`src/rtl/mem_access_unit_pkg.sv`:
```
// mem_access_unit_pkg: shared types and address defaults for the memory access unit
package mem_access_unit_pkg;
  typedef enum logic [1:0] {S_IDLE, S_WAIT, S_DONE} state_t;
  typedef enum logic [1:0] {FLT_NONE = 2'd0, FLT_ALIGN = 2'd1, FLT_TIMEOUT = 2'd2} flt_t;
  localparam logic [15:0] EXC_RET_DEF = 16'hFFFF;
  localparam logic [15:0] PSW_ADDR_DEF = 16'hFFFC;
endpackage

```
`src/rtl/mem_access_unit_lane_steer.sv`:
```
// lane_steer: lane decode, alignment check and byte steering between CPU and memory words
module lane_steer #(
  parameter int WORD = 16
) (
  input  logic [WORD-1:0]               addr,
  input  logic                          byte_en,
  input  logic [WORD-1:0]               wdata,
  input  logic [$clog2(WORD/8)-1:0]     rd_lane,
  input  logic                          rd_byte,
  input  logic [WORD-1:0]               mem_rdata,
  output logic [$clog2(WORD/8)-1:0]     lane,
  output logic                          misaligned,
  output logic [WORD/8-1:0]             lanes,
  output logic [WORD-1:0]               mem_wdata,
  output logic [WORD-1:0]               rdata
);
  localparam int LANES = WORD / 8;
  localparam int LW = $clog2(LANES);
  logic [WORD-1:0] shifted;
  assign lane = addr[LW-1:0];
  assign misaligned = !byte_en && lane != '0;
  assign lanes = byte_en ? LANES'(1) << lane : '1;
  assign mem_wdata = byte_en ? {LANES{wdata[7:0]}} : wdata;
  // read lane is the one latched at acceptance, not the live address
  assign shifted = mem_rdata >> {rd_lane, 3'b000};
  assign rdata = rd_byte ? WORD'(shifted[7:0]) : mem_rdata;
endmodule

```
`src/rtl/mem_access_unit.sv`:
```
// mem_access_unit: CPU-side load/store sequencer with alignment check, special addresses and timeout
module mem_access_unit
  import mem_access_unit_pkg::*;
#(
  parameter int              WORD     = 16,
  parameter int              LANES    = WORD / 8,
  parameter logic [WORD-1:0] EXC_RET  = WORD'(EXC_RET_DEF),
  parameter logic [WORD-1:0] PSW_ADDR = WORD'(PSW_ADDR_DEF),
  parameter int              TIMEOUT  = 15
) (
  input  logic             clk_i,
  input  logic             rst_i,
  input  logic             req_i,
  input  logic             we_i,
  input  logic             byteEn_i,
  input  logic [WORD-1:0]  addr_i,
  input  logic [WORD-1:0]  wdata_i,
  output logic             busy_o,
  output logic             ack_o,
  output logic [WORD-1:0]  rdata_o,
  output logic             fault_o,
  output logic [1:0]       faultCode_o,
  output logic             pswAddr_o,
  output logic             excRet_o,
  output logic             memReq_o,
  output logic             memWe_o,
  output logic [WORD-1:0]  memAddr_o,
  output logic [LANES-1:0] memLanes_o,
  output logic [WORD-1:0]  memWdata_o,
  input  logic [WORD-1:0]  memRdata_i,
  input  logic             memRdy_i
);
  localparam int LW = $clog2(LANES);
  localparam int CW = $clog2(TIMEOUT + 1);
  localparam logic [CW-1:0] T_LAST = CW'(TIMEOUT - 1);
  state_t state;
  logic [CW-1:0] cnt;
  logic [LW-1:0] lane, lane_q;
  logic byte_q, misaligned, is_exc, is_psw;
  logic [LANES-1:0] lanes;
  logic [WORD-1:0] steer_wdata, steer_rdata;
  lane_steer #(.WORD(WORD)) u_steer (
    .addr(addr_i),
    .byte_en(byteEn_i),
    .wdata(wdata_i),
    .rd_lane(lane_q),
    .rd_byte(byte_q),
    .mem_rdata(memRdata_i),
    .lane(lane),
    .misaligned(misaligned),
    .lanes(lanes),
    .mem_wdata(steer_wdata),
    .rdata(steer_rdata)
  );
  assign is_exc = addr_i == EXC_RET;
  assign is_psw = addr_i == PSW_ADDR;
  assign busy_o = state != S_IDLE;
  always_ff @(posedge clk_i) begin
    if (rst_i) begin
      state <= S_IDLE;
      cnt <= '0;
      ack_o <= 1'b0;
      rdata_o <= '0;
      fault_o <= 1'b0;
      faultCode_o <= FLT_NONE;
      pswAddr_o <= 1'b0;
      excRet_o <= 1'b0;
      memReq_o <= 1'b0;
      memWe_o <= 1'b0;
      memAddr_o <= '0;
      memLanes_o <= '0;
      memWdata_o <= '0;
      lane_q <= '0;
      byte_q <= 1'b0;
    end else begin
      ack_o <= 1'b0;
      case (state)
        S_IDLE: if (req_i) begin
          // alignment fault takes precedence over the special-address match
          if (misaligned || is_exc || is_psw) begin
            state <= S_DONE;
            ack_o <= 1'b1;
            rdata_o <= '0;
            fault_o <= misaligned;
            faultCode_o <= misaligned ? FLT_ALIGN : FLT_NONE;
            pswAddr_o <= !misaligned && is_psw;
            excRet_o <= !misaligned && is_exc;
          end else begin
            state <= S_WAIT;
            cnt <= '0;
            memReq_o <= 1'b1;
            memWe_o <= we_i;
            memAddr_o <= addr_i & ~WORD'(LANES - 1);
            memLanes_o <= lanes;
            memWdata_o <= steer_wdata;
            lane_q <= lane;
            byte_q <= byteEn_i;
          end
        end
        S_WAIT: begin
          if (!memRdy_i) cnt <= cnt + 1'b1;
          // a ready on the final wait cycle still completes cleanly
          if (memRdy_i || cnt == T_LAST) begin
            state <= S_DONE;
            ack_o <= 1'b1;
            memReq_o <= 1'b0;
            rdata_o <= memRdy_i && !memWe_o ? steer_rdata : '0;
            fault_o <= !memRdy_i;
            faultCode_o <= memRdy_i ? FLT_NONE : FLT_TIMEOUT;
            pswAddr_o <= 1'b0;
            excRet_o <= 1'b0;
          end
        end
        default: state <= S_IDLE;
      endcase
    end
  end
endmodule

```
`config.mk`:
```
export PLATFORM = asap7
export DESIGN_NAME = mem_access_unit
export DESIGN_NICKNAME = d
export VERILOG_FILES = /design/src/rtl/mem_access_unit_pkg.sv /design/src/rtl/mem_access_unit_lane_steer.sv /design/src/rtl/mem_access_unit.sv
export SDC_FILE = /design/constraint.sdc
export NUM_CORES = 1
export LEC_CHECK = 0
export CAP_MARGIN = 20
export CORE_MARGIN = 0.75
export CORE_UTILIZATION = 35
export CORNER = TC
export DETAILED_ROUTE_END_ITERATION = 8
export DONT_BUFFER_PORTS = 1
export GPL_ROUTABILITY_DRIVEN = 1
export GPL_TIMING_DRIVEN = 0
export HOLD_SLACK_MARGIN = 15.0
export PLACE_DENSITY = 0.55
export SLEW_MARGIN = 20
export SYNTH_ARGS = -nofsm -noshare
export SYNTH_HDL_FRONTEND = slang
export SYNTH_SLANG_ARGS = --single-unit
```
`constraint.sdc`:
```
# times in ps, capacitances in fF
create_clock -name clk_i -period 390 [get_ports clk_i]
set_clock_uncertainty 15 [all_clocks]
set_input_delay 78 -clock clk_i [delete_from_list [all_inputs] [get_ports clk_i]]
set_output_delay 78 -clock clk_i [all_outputs]
set_load 0.5 [all_outputs]
```
==> summary.md <==
| Metric | Value |
|---|---|
| Period minus WS final | between 200 and 300 ps |
| Yosys top cell by area | DFFHQNx1 |
| Crit-path leading delay family | simple AND/OR/NAND/NOR gates |
| Worst-path clk slew | around 22 ps |
| Worst skew pair latency | 62 ps |
| M4 WL | ~96 um |
| Top post-synthesis cells by count | INVx1, DFFHQNx1, NAND2x1 |
| R2R depth | 5 |
| WP buf/inv | 2 |
| Die H | 12.7 um |
| First-pass GRT wire length | roughly 1.6 mm |
| Xor-xnor portion of the synthesized cell area | 0.397% |
| Setup TNS | 0 ps |
| RePlAce Congestion | ~0.56 |
| Pins Over Slew Limit | 0 |
| DP HPWL | between 700 and 800 um |
| Fraction of the mapped netlist area in adder cells | 0% |
| RSZ-0062 raised after global routing | false |
| CTS max path bufs | 2 |
| Final #Nets | approximately 450 |
| Critical Path AT | approximately 330 ps |
| DRT Wirelength | 1.02 mm |
| Area Overhead vs Synth | 16.1% |
| Compound-Gate Fraction of Synth Area | approximately a quarter |
| Dominant synthesized flop cell | DFFHQNx1 |
| Vias per cell | 6.95 |
| Die width | 12.7 um |
| Detail Route Antenna Nets | 0 |
| DR WL M3 | roughly 430 um |
| WL/cell | around 2.1 um |
| Slew headroom | ~75% |
| Synth warnings | 1 |
| Most numerous cell in the Yosys netlist | INVx1 |
| GRT Resource Usage Total | 7.75% |
| WS Path Type | register to register |
| Total chip power | a little under 0.5 mW |
| Final worst slack | about 100 ps |
| Final setup violation count | 0 |
| Crit-path max cell delay | slightly below 70 ps |
| TritonCTS Sinks | 65 |
| Seq/Total Area, Yosys | a little over two fifths |
| Post-Synthesis Cells | between 300 and 400 |
| Fmax | 3.42 GHz |
| Mapped Nets | around 400 |
| Maximum vdd drop | 3020 uV |
| Mapped cell area | roughly 44 um^2 |
| Row count | 41 |
| Hold Crit Class | primary input to register |
| 1st-pass router iterations | 3 |
| Post-route DRC | 0 |
| Synth top area cells | DFFHQNx1, OA211x2, NAND2x1 |
| DP Area | ~47 um^2 |
| Largest net degree at the start of global routing | 12 |
| Wire length on M2 | about 430 um |
| Yosys cell types | 31 |
| Status | finished clean |
| Num ports | 113 |
| Die area | between 150 and 200 um^2 |
| Depth of the CTS H-tree | 3 |
| CTS Buf Count | 9 |
| Main combinational cell family by area after synthesis | compound AO/OA/AOI/OAI gates |
| Async SR Flop Fraction | 0% |
| Diode count | 0 |
| Worst hold path depth | 3 |
| Syn_area_per_cell | 0.127 um^2 |
| Hold Path Origin | req_i |
| Max-Cap Viols | 0 |
| Final instance area | slightly above 50 um^2 |
| Worst EP required | 425 ps |
| Reg2reg start | state[0] |
| Startpoint types | register |
| Simple-gate share of the synthesized area | between 10% and 20% |
| Proportion of layout cells with a drive suffix above 1 | roughly 40% |
| Endpoint class of the critical path | register |
| Final hold slack | ~19 ps |
| Worst Tran Pin Value | 81.3 ps |
| Core ar. | between 100 and 150 um^2 |
| Total power density per cell area | approximately 9400 nW/um^2 |
| Clk root buf | BUFx4 |
| Critical path depth in cells | 5 |
| Drt initial violations | 83 |
| Placement Setup Slack | between 50 and 60 ps |
| Share of the synthesized area in the top cell type | a little over two fifths |
| Critical Path Fanout Max | 10 |
| Worst setup path start | state[0] |
| #FFs+latches synth | 65 |
| # port buffers | 0 |
| CP max stage cell | DFFHQNx1 |
| Fin crit share | about 75% |
| Post-CTS Setup Inserts | 0 |
| Vias in the first global route | ~3.2k |
| Static Leak | roughly 43 nW |
| DR vias | ~3.3k |
| CTS tree | built |
| Final Hold Viols | 0 |
| Initial Util | approximately 36% |
| Crit path cell chain | INVx1 > AND2x2 > AND4x1 > BUFx2 > AO33x2 |
| GRT Residual Overflow | 0 |
logic make-up after synthesis:
family	count (synthesis)
and+or+nand+nor	83
buffers and inverters	94
AOI/OAI and AO/OA	103
other	1
xor gates and xnor gates	1
DFF	65
state kept, by name (all words and copies together) (netlist names), 2 cells and up:
register,cells
memWdata_o,16
rdata_o,16
memAddr_o,15
cnt,4
faultCode_o,2
memLanes_o,2
state,2
stage by stage:
step                      cells  util [%]
after floorplan             347         -
after global placement      429      37.6
after detailed placement    429      37.6
after CTS                   480      41.4
after global routing        480      41.4
final                       480      41.4
report_power, final:
part | internal [mW] | switching (mW)
Combinational | 0.0424 | 0.0414
Clock | 0.0995 | 0.0727
Sequential | 0.216 | 0.00912
timing repair:
action	in CTS	in global routing
resized for setup	0	0
endpoints found under the setup margin	0	0
endpoints found under the hold margin	35	0
hold buffers	35	0
layout by cell type (no fill, tap or decap):
master and count:
INVx1 69, DFFHQNx1 65, BUFx2 51, NAND2x1 41
OA211x2 37, AO21x1 25, OA21x2 15, AND2x2 11
BUFx4 9, AO33x2 8, AO32x2 7, AND4x1 6
OR4x1 5, BUFx4f 5, NOR2x1 5, BUFx6f 4
AND3x1 4, AOI21x1 4, AND5x1 4, OR2x2 3
OAI21x1 3, AOI211x1 2, BUFx10 2, INVx3 2
XNOR2x1 1, AND5x2 1, BUFx12f 1, BUFx3 1
OR3x1 1, AOI221x1 1, NAND2x2 1, NOR3x1 1
AO32x1 1, TIELOx1 1, BUFx24 1
tightest hold or removal path: stages:
cell     delay, ps
AND4x1          14
INVx1            9
AOI21x1          9
per-layer routing:
metal | track usage [%] | vias up | share of wire, %
M1 | - | 1266 | -
M2 | 17.6 | 1748 | 42
M3 | 14.1 | 243 | 43
M4 | 3.53 | 77 | 9.4
M5 | 3.13 | 0 | 6.3
M6 | 0 | 0 | 0
M7 | 0 | - | 0
final cells by class:
| type | count | area, um^2 |
|---|---|---|
| tie cells | 1 | 0.0437 |
| repair buffers | 35 | 2.55 |
| clock buffers | 14 | 2.00 |
| fillers | 645 | 72.5 |
| inverters | 69 | 3.02 |
| plain buffers | 25 | 2.45 |
| well taps | 82 | 2.39 |
| flip-flops and latches | 65 | 19.0 |
| multi-input cells | 187 | 19.7 |
| clock inverters | 2 | 0.146 |
path summary, 6_finish.rpt:
check / slack [ps] / endpoint
setup / recovery: 98 / rdata_o[14]
hold / removal: 19 / faultCode_o[0]
setup reg to reg: 98 / rdata_o[14]
hold reg to reg: 43 / memReq_o
No activity file was read; power rests on OpenSTA's default activity.
